===== src/rtl/direction_validator_if.sv =====
// Board memory port between the direction walker (master) and the board RAM (slave).
interface direction_validator_if;
    logic [6:0] mem_addr_o;
    logic [1:0] mem_data_i;
    logic       mem_we_o;
    logic [1:0] mem_wdata_o;

    modport master (
        output mem_addr_o,
        output mem_we_o,
        output mem_wdata_o,
        input  mem_data_i
    );

    modport slave (
        input  mem_addr_o,
        input  mem_we_o,
        input  mem_wdata_o,
        output mem_data_i
    );
endinterface


===== src/rtl/direction_validator.sv =====
// Walks one direction from a candidate move and reports whether it brackets opponent pieces.
// Optional run flipping on success is built only when VALI_FLIP_EN is defined.
module direction_validator #(
    parameter int BOARD_CELLS = 100,
    parameter int MAX_RUN     = 8
) (
    input  logic                 clock,
    input  logic                 reset,
    input  logic                 ld,
    input  logic                 enable,
    input  logic [4:0]           step_in,
    input  logic [6:0]           e_addr_in,
    input  logic [1:0]           player_in,
    input  logic                 flip_in,
    direction_validator_if.master mem,
    output logic                 s_done_o,
    output logic                 dir_status_o
);

`ifdef VALI_FLIP_EN
    localparam bit FLIP_BUILT = 1'b1;
`else
    localparam bit FLIP_BUILT = 1'b0;
`endif
    localparam int NW = $clog2(MAX_RUN + 1);

    typedef enum logic [2:0] {IDLE, RD, CHK, FLIP, DONE} state_t;
    state_t state, state_nxt;

    logic [4:0]        step_r;
    logic [6:0]        origin_r;
    logic [1:0]        player_r;
    logic              flip_r;
    logic [NW-1:0]     n;
    logic signed [8:0] cur;

    logic [4:0]        step_eff;
    logic [6:0]        origin_eff;
    logic signed [8:0] step_x, start_cur, next_cur, back_cur;
    logic [1:0]        opponent;
    logic              run_full, hit_opp, hit_own;

    function automatic logic in_range(input logic signed [8:0] a);
        return (int'(a) >= 0) && (int'(a) < BOARD_CELLS);
    endfunction

    // A start in the same cycle as ld walks from the freshly presented values.
    always_comb begin
        step_eff   = ld ? step_in : step_r;
        origin_eff = ld ? e_addr_in : origin_r;
        start_cur  = $signed({2'b00, origin_eff}) + $signed({{4{step_eff[4]}}, step_eff});
        step_x     = $signed({{4{step_r[4]}}, step_r});
        next_cur   = cur + step_x;
        back_cur   = cur - step_x;
        opponent   = {player_r[0], player_r[1]};
        run_full   = (int'(n) + 1 >= MAX_RUN);
        hit_opp    = (mem.mem_data_i == opponent);
        hit_own    = (mem.mem_data_i == player_r);
    end

    always_ff @(posedge clock) begin
        if (!reset) state <= IDLE;
        else        state <= state_nxt;
    end

    always_comb begin
        state_nxt = state;
        case (state)
            IDLE, DONE: begin
                if (enable)              state_nxt = in_range(start_cur) ? RD : DONE;
                else if (state == DONE)  state_nxt = IDLE;
            end
            RD:  state_nxt = CHK;
            CHK: begin
                if (hit_opp)
                    state_nxt = (run_full || !in_range(next_cur)) ? DONE : RD;
                else if (hit_own && (n != '0) && flip_r && FLIP_BUILT)
                    state_nxt = FLIP;
                else
                    state_nxt = DONE;
            end
            FLIP: if (n == NW'(1)) state_nxt = DONE;
            default: state_nxt = IDLE;
        endcase
    end

    // On success cur steps back onto the last opponent cell so FLIP can retrace the run.
    always_ff @(posedge clock) begin
        if (!reset) begin
            step_r       <= '0;
            origin_r     <= '0;
            player_r     <= '0;
            flip_r       <= 1'b0;
            n            <= '0;
            cur          <= '0;
            dir_status_o <= 1'b0;
        end else begin
            case (state)
                IDLE, DONE: begin
                    if (ld) begin
                        step_r   <= step_in;
                        origin_r <= e_addr_in;
                        player_r <= player_in;
                        flip_r   <= flip_in;
                    end
                    if (enable) begin
                        n            <= '0;
                        dir_status_o <= 1'b0;
                        cur          <= start_cur;
                    end
                end
                CHK: begin
                    if (hit_opp) begin
                        n   <= n + 1'b1;
                        cur <= next_cur;
                    end else if (hit_own) begin
                        dir_status_o <= (n != '0);
                        cur          <= back_cur;
                    end
                end
                FLIP: begin
                    n   <= n - 1'b1;
                    cur <= back_cur;
                end
                default: ;
            endcase
        end
    end

    always_comb begin
        s_done_o        = (state == DONE);
        mem.mem_addr_o  = '0;
        mem.mem_we_o    = 1'b0;
        mem.mem_wdata_o = '0;
        if (state == RD || state == FLIP) mem.mem_addr_o = cur[6:0];
`ifdef VALI_FLIP_EN
        if (state == FLIP) begin
            mem.mem_we_o    = 1'b1;
            mem.mem_wdata_o = player_r;
        end
`endif
    end

endmodule


===== src/flat_wrapper.sv =====
// flat-port wrapper written by rule: the top's interface ports become plain ports
module direction_validator_flat 
#(
    parameter int BOARD_CELLS = 100,
    parameter int MAX_RUN     = 8
)
  (clock, reset, ld, enable, step_in, e_addr_in, player_in, flip_in, s_done_o, dir_status_o, mem_mem_addr_o, mem_mem_we_o, mem_mem_wdata_o, mem_mem_data_i);
  direction_validator_if mem_i ();
  input  logic clock;
  input  logic reset;
  input  logic ld;
  input  logic enable;
  input  logic [4:0] step_in;
  input  logic [6:0] e_addr_in;
  input  logic [1:0] player_in;
  input  logic flip_in;
  output logic s_done_o;
  output logic dir_status_o;
  output wire logic [$bits(mem_i.mem_addr_o)-1:0] mem_mem_addr_o;
  output wire logic [$bits(mem_i.mem_we_o)-1:0] mem_mem_we_o;
  output wire logic [$bits(mem_i.mem_wdata_o)-1:0] mem_mem_wdata_o;
  input wire logic [$bits(mem_i.mem_data_i)-1:0] mem_mem_data_i;
  assign mem_mem_addr_o = mem_i.mem_addr_o;
  assign mem_mem_we_o = mem_i.mem_we_o;
  assign mem_mem_wdata_o = mem_i.mem_wdata_o;
  assign mem_i.mem_data_i = mem_mem_data_i;
  direction_validator #(.BOARD_CELLS(BOARD_CELLS), .MAX_RUN(MAX_RUN)) u_core (.clock(clock), .reset(reset), .ld(ld), .enable(enable), .step_in(step_in), .e_addr_in(e_addr_in), .player_in(player_in), .flip_in(flip_in), .mem(mem_i), .s_done_o(s_done_o), .dir_status_o(dir_status_o));
endmodule

===== config.mk =====
export PLATFORM = ihp-sg13g2
export DESIGN_NAME = direction_validator_flat
export DESIGN_NICKNAME = d
export VERILOG_FILES = /design/src/rtl/direction_validator_if.sv /design/src/rtl/direction_validator.sv /design/src/flat_wrapper.sv
export SDC_FILE = /design/constraint.sdc
export NUM_CORES = 1
export LEC_CHECK = 0
export BUFFER_PORTS_ARGS = -buffer_cell sg13g2_buf_2
export CAP_MARGIN = 40
export CORE_MARGIN = 24
export CORE_UTILIZATION = 40
export CTS_BUF_LIST = sg13g2_buf_4
export CTS_CLUSTER_DIAMETER = 80
export DETAILED_ROUTE_END_ITERATION = 7
export GPL_TIMING_DRIVEN = 0
export PLACE_DENSITY = 0.66
export REMOVE_ABC_BUFFERS = 1
export SYNTH_ARGS = -nofsm -noshare
export SYNTH_HDL_FRONTEND = slang
export SYNTH_SLANG_ARGS = --single-unit

===== constraint.sdc =====
create_clock -name clock -period 1.88 [get_ports clock]
set_input_delay 0.376 -clock clock [delete_from_list [all_inputs] [get_ports clock]]
set_output_delay 0.376 -clock clock [all_outputs]
set_load 0.02 [all_outputs]

===== ihp-sg13g2_excerpts/config.mk =====
# Some lines of ihp-sg13g2/config.mk
# The design's config.mk overrides what is set with ?=.
export DONT_USE_CELLS += \
sg13g2_lgcp_1 \
sg13g2_sighold \
sg13g2_slgcp_1 \
sg13g2_dfrbp_2
export MIN_ROUTING_LAYER    ?= Metal2
export MAX_ROUTING_LAYER    ?= Metal5

===== ihp-sg13g2_excerpts/tech.lef =====
# Some lines of ihp-sg13g2/lef/sg13g2_tech.lef
LAYER Metal1
  TYPE ROUTING ;
  DIRECTION HORIZONTAL ;
  PITCH 0.42 ;
  WIDTH 0.16 ;
END Metal1
LAYER Metal2
  TYPE ROUTING ;
  DIRECTION VERTICAL ;
  PITCH 0.48 ;
  WIDTH 0.20 ;
END Metal2
LAYER Metal3
  TYPE ROUTING ;
  DIRECTION HORIZONTAL ;
  PITCH 0.42 ;
  WIDTH 0.20 ;
END Metal3
LAYER Metal4
  TYPE ROUTING ;
  DIRECTION VERTICAL ;
  PITCH 0.48 ;
  WIDTH 0.20 ;
END Metal4
LAYER Metal5
  TYPE ROUTING ;
  DIRECTION HORIZONTAL ;
  PITCH 0.42 ;
  WIDTH 0.20 ;
END Metal5
# Some lines of ihp-sg13g2/lef/sg13g2_stdcell.lef
SITE CoreSite
  CLASS CORE ;
  SIZE 0.48 BY 3.78 ;
END CoreSite

===== ihp-sg13g2_excerpts/setRC.tcl =====
# Some lines of ihp-sg13g2/setRC.tcl
# kohm/um and pF/um, for estimates until the routed wires are extracted.
set_layer_rc -layer Metal2 -resistance 2.53519E-03 -capacitance 1.69121E-04
set_layer_rc -layer Metal3 -resistance 1.54329E-03 -capacitance 1.82832E-04
set_layer_rc -layer Metal4 -resistance 6.31424E-04 -capacitance 1.66454E-04
set_layer_rc -layer Metal5 -resistance 6.84051E-04 -capacitance 8.57431E-05
set_wire_rc -signal -resistance 2.07259E-03 -capacitance 1.73072E-04
set_wire_rc -clock -resistance 2.48603E-03 -capacitance 1.44812E-04

===== ihp-sg13g2_excerpts/cells.lib =====
/* An excerpt, not the whole library; the values are those that the flow read. Cells: for some kinds
   of gate, the type with the most total area after synthesis of the first run. Some cells of the
   worst setup path after layout of the first run are included. Some of that path's arcs have their
   delay table, with only the index points near the path's slews and loads. Of an arc's conditions,
   only those that set its delay on the path are kept. Other cells, attributes and tables are
   omitted. */
/* ihp-sg13g2/lib/sg13g2_stdcell_typ_1p20V_25C.lib */
library (sg13g2_stdcell_typ_1p20V_25C) {
  delay_model : table_lookup;
  capacitive_load_unit (1,pf);
  leakage_power_unit : "1pW";
  time_unit : "1ns";
  voltage_unit : "1V";
  nom_temperature : 25;
  nom_voltage : 1.2;
  operating_conditions (sg13g2_stdcell_typ_1p20V_25C) {
    process : 1;
    temperature : 25;
    voltage : 1.2;
  }
  lu_table_template (TIMING_DELAY_7x7ds1) {
    variable_1 : input_net_transition;
    variable_2 : total_output_net_capacitance;
  }
  cell (sg13g2_and2_1) {
    area : 9.072;
    cell_leakage_power : 137.61;
    pin (X) {
      direction : "output";
      function : "(A*B)";
    }
    pin (A) {
      direction : "input";
      capacitance : 0.00254256;
      rise_capacitance : 0.00254437;
      fall_capacitance : 0.00254074;
    }
    pin (B) {
      direction : "input";
      capacitance : 0.00253612;
      rise_capacitance : 0.0025895;
      fall_capacitance : 0.00248274;
    }
  }
  cell (sg13g2_buf_2) {
    area : 9.072;
    pin (X) {
      direction : "output";
      function : "A";
      timing () {
        related_pin : "A";
        timing_sense : positive_unate;
        timing_type : combinational;
        cell_fall (TIMING_DELAY_7x7ds1) {
          index_1 ("0.0186, 0.0966, 0.174");
          index_2 ("0.001, 0.0468");
          values ( \
            "0.0610477, 0.122568", \
            "0.0973287, 0.160149", \
            "0.121182, 0.185907" \
          );
        }
      }
    }
    pin (A) {
      direction : "input";
      capacitance : 0.00261926;
      rise_capacitance : 0.002663;
      fall_capacitance : 0.00257552;
    }
  }
  cell (sg13g2_dfrbpq_1) {
    area : 48.9888;
    cell_leakage_power : 510.516;
    pin (Q) {
      direction : "output";
      function : "IQ";
    }
    pin (CLK) {
      direction : "input";
      capacitance : 0.00276968;
      rise_capacitance : 0.00296935;
      fall_capacitance : 0.00253673;
    }
    pin (D) {
      direction : "input";
      capacitance : 0.00141962;
      rise_capacitance : 0.00140953;
      fall_capacitance : 0.00142972;
    }
    pin (RESET_B) {
      direction : "input";
      capacitance : 0.00508666;
      rise_capacitance : 0.00509659;
      fall_capacitance : 0.00507838;
    }
    ff (IQ,IQN) {
      clear : "RESET_B'";
      clocked_on : "CLK";
      next_state : "D";
    }
  }
  cell (sg13g2_inv_1) {
    area : 5.4432;
    pin (Y) {
      direction : "output";
      function : "!(A)";
      timing () {
        related_pin : "A";
        timing_sense : negative_unate;
        timing_type : combinational;
        cell_fall (TIMING_DELAY_7x7ds1) {
          index_1 ("0.174, 0.3294");
          index_2 ("0.0234, 0.039");
          values ( \
            "0.151895, 0.196172", \
            "0.20284, 0.259958" \
          );
        }
      }
    }
    pin (A) {
      direction : "input";
      capacitance : 0.00286745;
      rise_capacitance : 0.0029192;
      fall_capacitance : 0.00281571;
    }
  }
  cell (sg13g2_mux2_1) {
    area : 18.144;
    cell_leakage_power : 246.339;
    pin (X) {
      direction : "output";
      function : "(!S*A0)+(S*A1)";
    }
    pin (A0) {
      direction : "input";
      capacitance : 0.00278055;
      rise_capacitance : 0.00282301;
      fall_capacitance : 0.00273808;
    }
    pin (A1) {
      direction : "input";
      capacitance : 0.00288461;
      rise_capacitance : 0.0029269;
      fall_capacitance : 0.00284232;
    }
    pin (S) {
      direction : "input";
      capacitance : 0.00505031;
      rise_capacitance : 0.00509659;
      fall_capacitance : 0.00500403;
    }
  }
  cell (sg13g2_nand2b_1) {
    area : 9.072;
    pin (Y) {
      direction : "output";
      function : "!(!A_N*B)";
      timing () {
        related_pin : "A_N";
        timing_sense : positive_unate;
        timing_type : combinational;
        cell_rise (TIMING_DELAY_7x7ds1) {
          index_1 ("0.0186, 0.0966");
          index_2 ("0.001, 0.0234");
          values ( \
            "0.0520899, 0.117563", \
            "0.0854411, 0.151485" \
          );
        }
      }
    }
    pin (A_N) {
      direction : "input";
      capacitance : 0.00224218;
      rise_capacitance : 0.0022721;
      fall_capacitance : 0.00221226;
    }
    pin (B) {
      direction : "input";
      capacitance : 0.00302537;
      rise_capacitance : 0.00314371;
      fall_capacitance : 0.00290704;
    }
  }
  cell (sg13g2_o21ai_1) {
    area : 9.072;
    pin (Y) {
      direction : "output";
      function : "!((A1+A2)*B1)";
      timing () {
        related_pin : "B1";
        timing_sense : negative_unate;
        timing_type : combinational;
        when : "(!A1 * A2)";
        cell_fall (TIMING_DELAY_7x7ds1) {
          index_1 ("0.0186, 0.0966, 0.174");
          index_2 ("0.001, 0.0234, 0.039");
          values ( \
            "0.0305325, 0.125421, 0.189685", \
            "0.0513187, 0.164905, 0.230136", \
            "0.0623565, 0.198658, 0.268314" \
          );
        }
      }
    }
    pin (A1) {
      direction : "input";
      capacitance : 0.00337155;
      rise_capacitance : 0.00346418;
      fall_capacitance : 0.00327892;
    }
    pin (A2) {
      direction : "input";
      capacitance : 0.0033406;
      rise_capacitance : 0.00352754;
      fall_capacitance : 0.00315366;
    }
    pin (B1) {
      direction : "input";
      capacitance : 0.00320963;
      rise_capacitance : 0.00329962;
      fall_capacitance : 0.00311964;
    }
  }
}

==> After elaboration in Yosys (flattened, before gate mapping) <==
Cells that the tools add are included.
{ "word_totals": {"regBits": 31, "in_bits": 21, "out_inout_bits": 12, "elab_cells": 68} }
{ "classes": {"add_sub_neg": 6, "n_lt_le_gt_ge": 5, "n_eq_ne": 14, "mux": 21, "reduce_logical": 15} }
{ "op_table": {"columns": ["operator", "count"], "rows": [
  ["32-bit by 5-bit greater-or-equal comparator with 1-bit output, second input constant", 1],
  ["9-bit 2-to-1 mux", 3],
  ["9-bit one-hot mux with 3 select lines", 1],
  ["9-bit by 1-bit greater-or-equal comparator with 1-bit output, second input constant", 2],
  ["9-bit by 8-bit < comparator with 1-bit output, second input constant", 2],
  ["3-bit 2-to-1 mux", 6],
  ["7-bit 2-to-1 mux", 2],
  ["3-bit one-hot mux with 4 select lines", 1],
  ["4-bit one-hot mux with 3 select lines", 1],
  ["8-bit by 5-bit adder with 9-bit output", 1],
  ["9-bit by 5-bit adder with 9-bit output", 1],
  ["9-bit by 5-bit subtractor with 9-bit output", 1],
  ["4-bit 2-to-1 mux", 2],
  ["3-bit by 2-bit == test with 1-bit output, second input constant", 2],
  ["2-bit by 1-bit != test with 1-bit output, second input constant", 3],
  ["3-bit AND reduction", 2],
  ["4-bit by 1-bit adder with 5-bit output, second input constant", 1],
  ["5-bit 2-to-1 mux", 1],
  ["4-bit by 1-bit adder with 4-bit output, second input constant", 1],
  ["2-bit == test", 2],
  ["4-bit by 1-bit == test with 1-bit output, second input constant", 1],
  ["2-bit != test, second input constant", 2],
  ["2-bit AND reduction", 2],
  ["4-bit AND reduction", 1],
  ["other kinds (15)", 19]
]} }

==> Depth between registers and ports, before layout <==
Gate-level depths: netlist of the first run.
{ "depth": {"ltp_word": 8, "mapped_depth": 12, "depth_no_buf": 8} }

==> Least setup slack after synthesis of the first run <==
Ideal clock, no wire load.
{ "synth_path": {"path_type": "input to register", "from": "input ld", "to": "register u_core.cur[5]", "setup_ps": 124, "arrival_ps": 1465, "required_ps": 1756, "setup_slack_ps": 291, "cell_stages": 8, "path_buffers": 1, "path_cell_list": "buf_1 > or3_1 > a221oi_1 > nor2_2 > mux2_1 > xnor2_1 > a221oi_1 > nor3_1"} }
{ "synth_via": {"elab_chain_len": 4, "word_cells_on_any_way": 5, "cone_classes": "1 x add/sub; 4 x mux"} }
{ "synth_rtl": {"columns": ["item", "line_no", "rtl"], "rows": [
  ["from (decl)", "flat_wrapper.sv:11", "input logic ld;"],
  ["7-bit 2-to-1 mux / 5-bit 2-to-1 mux (equally long branches)", null, null],
  ["8-bit by 5-bit adder with 9-bit output (*)", "direction_validator.sv:51", "start_cur = $signed({2'b00, origin_eff}) + $signed({{4{step_eff[4]}}, step_eff});"],
  ["9-bit 2-to-1 mux (*)", "direction_validator.sv:106", "if (enable) begin"],
  ["9-bit one-hot mux with 3 select lines (*)", "direction_validator.sv:98", "case (state)"],
  ["to (signal assigned)", "direction_validator.sv:109", "cur <= start_cur;"],
  ["to (signal assigned)", "direction_validator.sv:115", "cur <= next_cur;"],
  ["to (signal assigned)", "direction_validator.sv:118", "cur <= back_cur;"],
  ["to (decl)", "direction_validator.sv:35", "logic signed [8:0] cur;"]
]} }
Every way passes the cells marked *; elsewhere a longest branch is shown, timed or not. The select of a mux whose other input is x is not followed.
A chain may end at the register's enable or synchronous reset.

==> Worst setup path in the final report of the first run <==
{ "layout_path": {"from": "register u_core.state[2]", "to": "register u_core.cur[6]"} }
{ "layout_via": {"elab_chain_len": 4, "word_cells_on_any_way": 10, "cone_classes": "5 x eq/ne; 1 x mux; 4 x reduce/logical"} }
{ "layout_rtl": {"columns": ["item", "line_no", "rtl"], "rows": [
  ["from (decl)", "direction_validator.sv:28", "state_t state, state_nxt;"],
  ["from (signal assigned)", "direction_validator.sv:63", "else state <= state_nxt;"],
  ["3-bit == test / 3-bit zero test (equally long branches)", "direction_validator.sv:98", null],
  ["2-bit OR reduction", "direction_validator.sv:98", null],
  ["2-bit != test (no source line) / 3-bit nonzero test (equally long branches)", null, null],
  ["3-bit AND reduction (no source line)", null, null]
]} }
Parallel ways exist; a longest one is shown, timed or not.

==> Cells and area after synthesis of the first run, for the excerpt's cell types <==
{ "synth_cells_by_type": {"columns": ["lib_cell", "count", "total_area_um2"], "rows": [
  ["dfrbpq_1", 31, 1518.7],
  ["mux2_1", 24, 435.5],
  ["and2_1", 42, 381.0],
  ["o21ai_1", 39, 353.8],
  ["buf_2", 16, 145.2],
  ["nand2b_1", 15, 136.1],
  ["inv_1", 14, 76.2],
  ["other types (26)", 263, 2722.7],
  ["total", 444, 5769.1]
]} }

==> Worst setup path after layout of the first run, arc by arc <==
With extracted wires. A load is pins plus wire; the timer also models wire resistance, so a delay can differ from the table's value at that load.
{ "layout_path_start": {"path_type": "register to register", "launch_clk_at_ns": 0.2245} }
{ "layout_path_arcs": {"columns": ["lib_cell", "arc", "edge_in_out", "input_wire_delay_ns", "input_transition_ns", "fanout", "load_pF", "cell_delay_ns"], "rows": [
  ["dfrbpq_1", "CLK to Q", "rise to rise", 0.0000, 0.0410, 4, 0.0210, 0.2255],
  ["nand2b_1", "A_N to Y", "rise to rise", 0.0002, 0.0926, 1, 0.0026, 0.0885],
  ["buf_1", "A to X", "rise to rise", 0.0000, 0.0399, 7, 0.0359, 0.1594],
  ["nor2_1", "B to Y", "rise to fall", 0.0003, 0.1518, 2, 0.0055, 0.0700],
  ["buf_2", "A to X", "fall to fall", 0.0000, 0.0494, 8, 0.0407, 0.1287],
  ["a22oi_1", "B1 to Y", "fall to rise", 0.0006, 0.0748, 3, 0.0230, 0.2125],
  ["buf_1", "A to X", "rise to rise", 0.0004, 0.2230, 8, 0.0516, 0.2586],
  ["inv_1", "A to Y", "rise to fall", 0.0005, 0.2151, 6, 0.0384, 0.2106],
  ["a21o_1", "A2 to X", "fall to fall", 0.0010, 0.1582, 1, 0.0042, 0.1585],
  ["o21ai_1", "A2 to Y", "fall to rise", 0.0000, 0.0320, 1, 0.0046, 0.0890],
  ["o21ai_1", "B1 to Y", "rise to fall", 0.0000, 0.0818, 1, 0.0024, 0.0544]
]} }
{ "layout_capture": {"arrival_ns": 1.8834, "required_ns": 1.9965, "setup_slack_ns": 0.1131} }

==> impl_metrics.yaml, run 1 <==
timing:
  relSlewSlack: 0.8493
  tightestPinTransition_ns: 0.3778
  slew_viol_final: 0
  finalClockSkew_ns: 0.01147
  holdWs_ns: 0.3252
  fin_crit_ns: 1.767
  drv_fanout: 0
  max_freq_mhz: 566.0
  setup-violations-final: 0
  hold_viol: 0
  fin_crit_sh: 0.9399
global_routing:
  antenna_found_initial: 0
  grt_pass1_vias: 3095
  grt_start_max_net_pins: 9
  grt_overflow_total: 0
  grt_pass1_wl_um: 19380
  grt.total_usage: 0.05916
floorplan:
  die_area_sq_mm: 0.02826
  ios: 33
  nWellTaps: 0
  dieWidth_um: 168.1
  core.rowCount: 31
  die-height_um: 168.1
  initial_core_util: 0.4103
  core-area_sq_mm: 0.01406
routing:
  ant_nets: 0
  num_vias: 3182
  drc: 0
  drtIter0Drc: 224
  dr.pass1.iters: 4
  drt-total-wl_um: 12290
  detail_route.wl_per_cell_um: 24.28
  viasPerCell: 6.289
cts:
  clkSlewWorstSetupHoldPaths_ns: 0.05
  cts.sinks: 31
  cts.path.max_buffers: 2
  cts_tree: "done"
  cts_max_level: 3
  clkLatencyLatePin_ns: 0.23
  cts-root-buf: "buf_4"
  cts_buffers: 9
cells_and_area:
  fin_cells: 506
  diodes: 0
  finish.net_count: 528
  fin_util: 0.4437
  drive_gt1_frac: 0.09684
  area_growth_pct: 8.145
pwr:
  cellPowerDensity_mw_per_mm2: 309.0
  ir_drop_mv: 7.539
  p_leak_uw: 0.5027
  totalPowerFinal_uw: 1928
placed_design:
  dpl.hpwl_um: 9783
  routabilityCongestion: 0.4901
  port_buffers: 28
  dp.cells: 491
worst_hold_path:
  min_to: "u_core.cur[8]$_SDFFE_PN0P_"
  min_path_cells: 2
  hp-start: "u_core.cur[8]$_SDFFE_PN0P_"
  hold_class: "flop to flop"
setup_path:
  rr_endpoint: "u_core.cur[6]$_SDFFE_PN0P_"
  required_ns: 2.00
  slowest_stage: "buf_1"
  end_kind: "flop"
  cp.arrival_ns: 1.88
  startpoint_type: "flop"
  r2r_cells: 10
  cp_cell_sequence: "nand2b_1 > buf_1 > nor2_1 > buf_2 > a22oi_1 > buf_1 > inv_1 > a21o_1 > o21ai_1 > o21ai_1"
  crit_path_max_fanout: 8
  startpoint: "u_core.state[2]$_SDFFE_PN0P_"
  cpPeakStageDelay_ns: 0.26
  path_class: "flop to flop"
  rrSetupSlack_ns: 0.11
  path_buf_inv: 4
  r2r_start: "u_core.state[2]$_SDFFE_PN0P_"
  path_delay_family: "buffers and inverters"
status:
  status: "completed"
logic_synthesis:
  synth-compound-area-share: 0.1996
  avgSynthCellArea_sq_um: 13.00
  synthSimpleGateAreaFrac: 0.2831
  ys_seq_area_frac: 0.2632
  synth_comb_area_leader: "simple AND/OR/NAND/NOR gates"
  ys_ff_latch: 31
  synth-main-ff-cell: "dfrbpq_1"
  synth.mux.area_fraction: 0.08869
  syn_area_sq_mm: 0.005770
  syn_inst: 444
  synth_xor_area_frac: 0.07548
  synth_cell_type_count: 33
  ys_warn_count: 1
job:
  drv_cap: 0
sequential cells by signal, summed over array words and instances, names as in the netlist:
name	count
u_core.cur	9
u_core.dir_status_o	1
u_core.n	4
u_core.origin_r	7
u_core.player_r	2
u_core.state	3
u_core.step_r	5
repair_timing:
| item | CTS | global route |
|---|---|---|
| pin swaps | 1 | 2 |
| setup buffers | 2 | 3 |
| gates cloned | 0 | 0 |
| setup endpoints to repair | 2 | 7 |
| gates resized for setup | 1 | 6 |
| hold buffers | 0 | 0 |
layer usage:
metal / GRT usage / vias up / wire length, um
Metal5: 0 / - / 0
Metal4: 0.0004744 / 0 / 566
Metal3: 0.09069 / 110 / 5381
Metal2: 0.1524 / 1429 / 6338
Metal1: - / 1643 / -
logic make-up after synthesis:
kind of cell | count (synthesis)
other cells | 2
xor+xnor | 30
compound gates | 110
simple gates | 188
flops | 31
mux | 26
buf+inv | 57
through the flow:
| stage | instance area [sq um] | setup TNS, ns | setup slack (ns) |
|---|---|---|---|
| 3_3_place_gp | 5828 | -2.172 | -0.3795 |
| 6_report | 6240 | 0 | 0.1131 |
| 5_1_grt | 6240 | -0.01377 | -0.01377 |
| 2_1_floorplan | 5574 | 0 | 0.2493 |
| 3_5_place_dp | 6046 | -0.5113 | -0.1922 |
| 4_1_cts | 6200 | 0 | 0.02599 |
worst max path at each step:
stage	endpoint	slack (ns)	cells after the start
floorplan	u_core.cur[5]$_SDFFE_PN0P_	0.25	8
global placement	u_core.cur[6]$_SDFFE_PN0P_	-0.38	7
detailed placement	u_core.cur[5]$_SDFFE_PN0P_	-0.19	10
CTS	u_core.cur[5]$_SDFFE_PN0P_	0.03	9
global route	u_core.cur[5]$_SDFFE_PN0P_	-0.01	10
finish	u_core.cur[6]$_SDFFE_PN0P_	0.11	10
Yosys cell counts, types with 2 or more instances:
cell	n	area share
buf_1	20	0.025
buf_4	3	0.0075
or2_1	4	0.0063
a221oi_1	14	0.035
xor2_1	8	0.020
nand3b_1	2	0.0044
nor4_1	3	0.0057
and2_1	42	0.066
a22oi_1	19	0.036
o21ai_1	39	0.061
mux2_1	24	0.075
nor2_2	2	0.0038
nand3_1	19	0.030
nor2_1	30	0.038
a21o_1	12	0.026
inv_1	14	0.013
a21oi_1	26	0.041
nor2b_1	12	0.019
buf_8	4	0.016
buf_2	16	0.025
nor3_1	16	0.025
mux4_1	2	0.013
and3_1	4	0.0088
nand2_1	35	0.044
nand2b_1	15	0.024
xnor2_1	22	0.055
dfrbpq_1	31	0.26
layout by cell type (no fill, tap or decap):
master / instances
nor4_1: 3
nand4_1: 1
a21oi_1: 26
or3_1: 1
xor2_1: 8
nor2_1: 28
xnor2_1: 22
or2_1: 4
mux4_1: 2
o21ai_1: 39
a22oi_1: 19
nor3_1: 16
or4_1: 1
nand2_1: 35
nor2b_2: 2
dfrbpq_1: 31
nor2_2: 4
nand2b_1: 15
nand3b_1: 2
buf_2: 33
mux2_1: 24
buf_4: 9
and3_1: 4
inv_1: 15
tielo: 3
nor2b_1: 11
a21o_1: 11
a221oi_1: 14
nand3_1: 19
a21o_2: 1
and2_1: 42
tiehi: 31
buf_1: 30
final cells by class:
cell class              instances  area (sq um)
multi-input cells             354          3745
tie cells                      34         246.8
fillers                       919          7822
repair buffers                 63         517.1
clock inverters                 1         5.443
inverters                      14         76.20
flip-flops and latches         31          1519
clock buffers                   9         130.6
worst reg2reg max path, stage by stage, from the launching register on:
cell      delay, ns
dfrbpq_1       0.23
nand2b_1       0.09
buf_1          0.16
nor2_1         0.07
buf_2          0.13
a22oi_1        0.21
buf_1          0.26
inv_1          0.21
a21o_1         0.16
o21ai_1        0.09
o21ai_1        0.05
report_power, final:
group | switching [uW] | internal [uW] | total, uW
combinational | 337 | 250 | 586
sequential | 35.1 | 957 | 992
clock | 172 | 177 | 349
Note: power is estimated with default switching activity, not from simulation.
==> run 2, diff against run 1 <==
Settings changed: ABC_AREA from default to 1, CTS_CLUSTER_DIAMETER 80 to 120, PLACE_DENSITY 0.66 to 0.67.
==> run 2 against run 1 <==
Register-to-register slack gained 0.09 ns. Core utilization increased by 2.5 points. Clock power about the same. Clock-buffer cell count is the same. Die area decreased by 13%. First-iteration DRC count decreased by 24%. Cell area decreased by 13%. Non-clock buffer count down 16. Sequential cell count did not move. Total power up 57%. Highest routed layer unchanged.
==> impl_metrics.yaml, run 2 <==
cells_and_area:
  finish.net_count: 498
  area_growth_pct: 13.78
  layout_commonest_cell: "nand2_1"
  multi_input_area_sq_mm: 0.002762
  reg_top3: "u_core.cur: 9 flops, u_core.origin_r: 7 flops, u_core.step_r: 5 flops"
  fillers: 771
  drive_gt1_frac: 0.1450
  largest_reg_flops: 9
  design_area_sq_mm: 0.005407
  diodes: 0
  regMostFlops: "u_core.cur"
  regArea_sq_mm: 0.001519
  final_cell_mix: "nand2_1 (76), inv_1 (55), o21ai_1 (41), nor2_1 (36), a21oi_1 (35)"
placed_design:
  dpl.hpwl_um: 7359
  dp_slack_ns: -0.2533
  port_buffers: 28
  placed_area_sq_mm: 0.005222
  routabilityCongestion: 0.4686
pwr:
  ir_drop_mv: 6.802
  totalPowerFinal_uw: 3028
  p_leak_uw: 0.3905
  cellPowerDensity_mw_per_mm2: 560.1
routing:
  viasPerCell: 5.345
  detail_route.wl_per_cell_um: 19.10
  drt-total-wl_um: 9093
  drc: 0
  num_vias: 2544
  dr.pass1.iters: 4
  ant_nets: 0
  drtIter0Drc: 171
global_routing:
  grt_pass1_wl_um: 15040
  grt_pass1_vias: 2648
  grt_start_max_net_pins: 9
  antenna_found_initial: 0
  grt_overflow_total: 0
  grt.total_usage: 0.05317
timing:
  setup-violations-final: 0
  finalClockSkew_ns: 0.007196
  setup_ws_ns: 0.1639
  slew_viol_final: 0
  fin_crit_sh: 0.9128
  fin_crit_ns: 1.716
  relSlewSlack: 0.8827
  max_freq_mhz: 582.7
  tightestPinTransition_ns: 0.2942
  drv_fanout: 0
  hold_viol: 0
logic_synthesis:
  syn_area_sq_mm: 0.004752
  synth_top_area_frac: 0.3196
  ys_warn_count: 1
  yosys-top-cells-area: "dfrbpq_1 (32%), nand2_1 (12%), o21ai_1 (7.8%)"
  avgSynthCellArea_sq_um: 11.91
  synth_common_cells: "nand2_1 (77), inv_1 (55), o21ai_1 (41), nor2_1 (37), a21oi_1 (35)"
  ys_ff_latch: 31
  yosysMostFrequentCell: "nand2_1"
  synth_cell_type_count: 30
  synth_top_area_cell: "dfrbpq_1"
  syn_inst: 399
  ys_seq_area_frac: 0.3196
  synth-main-ff-cell: "dfrbpq_1"
cts:
  cts.sinks: 31
  cts_max_level: 3
  cts_buffers: 9
  clkSlewWorstSetupHoldPaths_ns: 0.04
  hold_buffers: 0
  cts.path.max_buffers: 2
  cts_tree: "done"
  cts-root-buf: "buf_4"
  clkLatencyLatePin_ns: 0.22
setup_path:
  cp.arrival_ns: 1.82
  startpoint_type: "input pin"
  end_kind: "flop"
  startpoint: "ld"
  path_class: "input pin to flop"
  r2r_start: "u_core.step_r[4]$_SDFFE_PN0P_"
  crit_path_max_fanout: 8
  required_ns: 1.98
floorplan:
  initial_core_util: 0.4121
  dieWidth_um: 157.0
  core.rowCount: 28
  core-area_sq_mm: 0.01153
  ios: 33
  die_area_sq_mm: 0.02465
  nWellTaps: 0
  die-height_um: 157.0
worst_hold_path:
  hold_class: "flop to flop"
  hp-start: "u_core.origin_r[3]$_SDFFE_PN0P_"
job:
  drv_cap: 0
status:
  status: "completed"
## run 2: changes by cell type after synthesis, moves of 12 or more
cell	before	now
and2_1	42	1
nand2_2	0	14
a21o_1	12	0
mux2_1	24	0
buf_1	20	7
inv_1	14	55
nor3_1	16	2
a22oi_1	19	5
buf_2	16	2
nand2_1	35	77
## run 2: final timing paths
kind | depth (start not counted) | endpoint | slack, ns
setup reg to reg | 16 | u_core.state[2]$_SDFFE_PN0P_ | 0.20
hold / removal | 2 | u_core.origin_r[3]$_SDFFE_PN0P_ | 0.29
setup / recovery | 23 | u_core.state[2]$_SDFFE_PN0P_ | 0.16
hold reg to reg | 2 | u_core.origin_r[3]$_SDFFE_PN0P_ | 0.29
## run 2: repair_timing
item	4_1_cts	5_1_grt
endpoints found under the setup margin	1	9
pin swaps	0	2
gates resized for setup	1	10
setup buffers	0	2
## run 2: critical path: stages
cell and delay [ns]:
buf_2 0.06, buf_4 0.12, inv_4 0.03, buf_4 0.08, nand2_1 0.04, nand2_1 0.10
nor2_2 0.08, o21ai_1 0.10, nand2_1 0.06, nand2_2 0.06, nand2_2 0.04, nand2_2 0.06
nand2_2 0.04, nand2_2 0.07, inv_1 0.04, nand4_1 0.13, nand2_1 0.07, inv_2 0.04
nand2_1 0.04, nand2_1 0.04, nand2_1 0.05, nand2_2 0.05, nor2b_2 0.04
## run 2: cell type report
class | count | area share
Sequential cell | 31 | 0.2809
Multi-Input combinational cell | 296 | 0.5107
Inverter | 58 | 0.06040
Timing Repair Buffer | 47 | 0.07718
Tie cell | 34 | 0.04564
Clock inverter | 1 | 0.001007
Clock buffer | 9 | 0.02416
## run 2: metrics by stage
step,cells,hold slack [ns],setup TNS [ns],utilization
2_1_floorplan,419,0.2648,0,-
6_report,476,0.2894,0,0.4688
4_1_cts,474,0.2919,0,0.4648
3_5_place_dp,464,0.2798,-1.036,0.4528
3_3_place_gp,447,0.2762,-0.01277,0.4421
5_1_grt,476,0.3122,-0.002159,0.4688
## run 2: layer usage
| metal | up-vias | wire length (um) | GRT usage |
|---|---|---|---|
| Metal2 | 1081 | 4915 | 0.1341 |
| Metal5 | - | 0 | 0 |
| Metal3 | 43 | 4012 | 0.08425 |
| Metal1 | 1420 | - | - |
| Metal4 | 0 | 164 | 0 |
## run 2: logic make-up after synthesis
logic type / after synthesis / synth area share
and+or+nand+nor: 176 / 0.3039
DFF: 31 / 0.3196
xor gates and xnor gates: 30 / 0.09164
buffers and inverters: 70 / 0.09775
AOI/OAI and AO/OA: 90 / 0.1840
other: 2 / 0.003055
## run 2: where the power goes
| group | switching, uW | internal [uW] | total (uW) |
|---|---|---|---|
| clock | 174 | 177 | 351 |
| combinational | 862 | 553 | 1420 |
| sequential | 117 | 1150 | 1260 |
| total | 1150 | 1870 | 3030 |
==> run 3, diff against run 2 <==
Settings changed: REMOVE_ABC_BUFFERS 1 to default.
==> run 3 against run 2 <==
Via count up 0.67%. Worst hold slack got worse by 0.0012 ns. First-iteration DRC count shrank 19%. Clock skew is essentially flat. Final cell count up 0.63%. Fmax decreased by 1.7%. Non-clock buffer count rose by 3. Routed wire length fell by 0.88%. Sequential cell count did not move. Register-to-register slack hardly changed. Total power decreased by 0.12%. Critical path type unchanged. Critical endpoint unchanged. Largest cell class unchanged.
==> impl_metrics.yaml, run 3 (synthesized netlist as in run 2, its figures left out) <==
setup_path:
  cpPeakStageDelay_ns: 0.14
  path_delay_family: "simple AND/OR/NAND/NOR gates"
  required_ns: 1.99
  cp_cell_sequence: "buf_2 > buf_8 > buf_2 > nand2_1 > nand2_1 > nor2_2 > o21ai_1 > nand2_1 > nand2_2 > nand2_2 > nand2_2 > nand2_2 > nand2_2 > inv_1 > nand4_1 > nand2_1 > inv_2 > nand2_1 > nand2_1 > nand2_1 > nand2_2 > nor2b_2"
  cp.arrival_ns: 1.85
  slowest_stage: "nand4_1"
  cp.depth: 22
  path_common_cell: "nand2_1"
  path_class: "input pin to flop"
  end_kind: "flop"
  startpoint_type: "input pin"
  path_buf_inv: 5
  r2r_cells: 12
  crit_path_max_fanout: 8
pwr:
  ir_drop_mv: 4.223
  cellPowerDensity_mw_per_mm2: 554.6
  p_leak_uw: 0.3930
global_routing:
  grt_pass1_vias: 2556
  grt_start_max_net_pins: 9
  grt_overflow_total: 0
  antenna_found_initial: 0
  grt_pass1_wl_um: 14830
  grt.total_usage: 0.05317
timing:
  setup-violations-final: 0
  finalClockSkew_ns: 0.007159
  fin_crit_sh: 0.9291
  setup-tns-final_ns: 0
  slew_viol_final: 0
  relSlewSlack: 0.8832
  max_freq_mhz: 572.5
  hold_viol: 0
  drv_fanout: 0
  rsz0062_at_grt: "false"
  tightestPinTransition_ns: 0.2930
  fin_crit_ns: 1.747
cts:
  clkSlewWorstSetupHoldPaths_ns: 0.04
  hold_buffers: 0
  cts_buffers: 9
  clkLatencyLatePin_ns: 0.23
  cts.path.max_buffers: 2
  cts_max_level: 3
  cts-root-buf: "buf_4"
  cts.sinks: 31
  cts_tree: "done"
cells_and_area:
  diodes: 0
  area_growth_pct: 14.78
  design_area_sq_mm: 0.005454
  largest_reg_flops: 9
  regMostFlops: "u_core.cur"
  fin_cells: 479
  drive_gt1_frac: 0.1441
  finish.net_count: 501
  reg_top3: "u_core.cur: 9 flops, u_core.origin_r: 7 flops, u_core.step_r: 5 flops"
  final_cell_mix: "nand2_1 (77), inv_1 (56), o21ai_1 (41), nor2_1 (36), a21oi_1 (35)"
  layout_commonest_cell: "nand2_1"
routing:
  drt-total-wl_um: 9013
  dr.pass1.iters: 4
  ant_nets: 0
  viasPerCell: 5.347
  drc: 0
  drtIter0Drc: 138
  num_vias: 2561
  detail_route.wl_per_cell_um: 18.82
placed_design:
  placed_area_sq_mm: 0.005302
  dpl.hpwl_um: 7477
  port_buffers: 27
  dp.cells: 468
  routabilityCongestion: 0.4635
floorplan:
  ios: 33
  die_area_sq_mm: 0.02465
  initial_core_util: 0.4121
  core-area_sq_mm: 0.01153
  nWellTaps: 0
  core.rowCount: 28
  dieWidth_um: 157.0
  die-height_um: 157.0
worst_hold_path:
  hold_class: "flop to flop"
  min_path_cells: 2
status:
  status: "completed"
job:
  drv_cap: 0
run 3: cell count changes in the layout (fill, tap and decap cells not counted), sizes merged:
cell / change
buf: +3
run 3: layout make-up:
cell class | instances | area [sq um]
tie cells | 34 | 246.8
fillers | 755 | 6078
repair buffers | 38 | 330.2
inverters | 58 | 324.8
multi-input cells | 296 | 2758
clock inverters | 1 | 5.443
clock buffers | 9 | 130.6
plain buffers | 12 | 139.7
flip-flops and latches | 31 | 1519
run 3: timing repair:
action,CTS,global route
setup endpoints to repair,0,6
setup buffers,0,1
gates resized for setup,0,4
run 3: where the power goes:
part           internal [uW]  switching, uW
clock                    176            162
sequential              1150            121
combinational            554            866
run 3: tightest hold or removal path, stage by stage, from the launching register on:
cell and delay (ns):
dfrbpq_1 0.18, inv_1 0.03, a21oi_1 0.05
run 3: path summary, 6_finish.rpt:
| path | from | to | slack (ns) |
|---|---|---|---|
| worst max-delay path | ld | u_core.state[2]$_SDFFE_PN0P_ | 0.13 |
| worst min-delay path | u_core.origin_r[6]$_SDFFE_PN0P_ | u_core.origin_r[6]$_SDFFE_PN0P_ | 0.29 |
| worst max register to register | u_core.state[2]$_SDFFE_PN0P_ | u_core.cur[2]$_SDFFE_PN0P_ | 0.20 |
| worst min register to register | u_core.origin_r[6]$_SDFFE_PN0P_ | u_core.origin_r[6]$_SDFFE_PN0P_ | 0.29 |
run 3: per-layer routing:
layer / vias to the layer above / track usage / wire length, um
Metal2: 1094 / 0.1324 / 4761
Metal3: 40 / 0.08555 / 4067
Metal4: 2 / 0 / 173
Metal5: - / 0 / 12
Metal1: 1425 / - / -
run 3: through the flow:
stage / total power (uW) / hold slack, ns / utilization / setup slack [ns]
after global placement: 2621 / 0.2768 / 0.4534 / 0.07980
after global routing: 3270 / 0.3114 / 0.4729 / 0.006735
final: 3025 / 0.2882 / 0.4729 / 0.1334
after detailed placement: 2673 / 0.2807 / 0.4597 / -0.1411
after CTS: 3025 / 0.2902 / 0.4715 / 0.09974
after floorplan: 2358 / 0.2658 / - / 0.3158
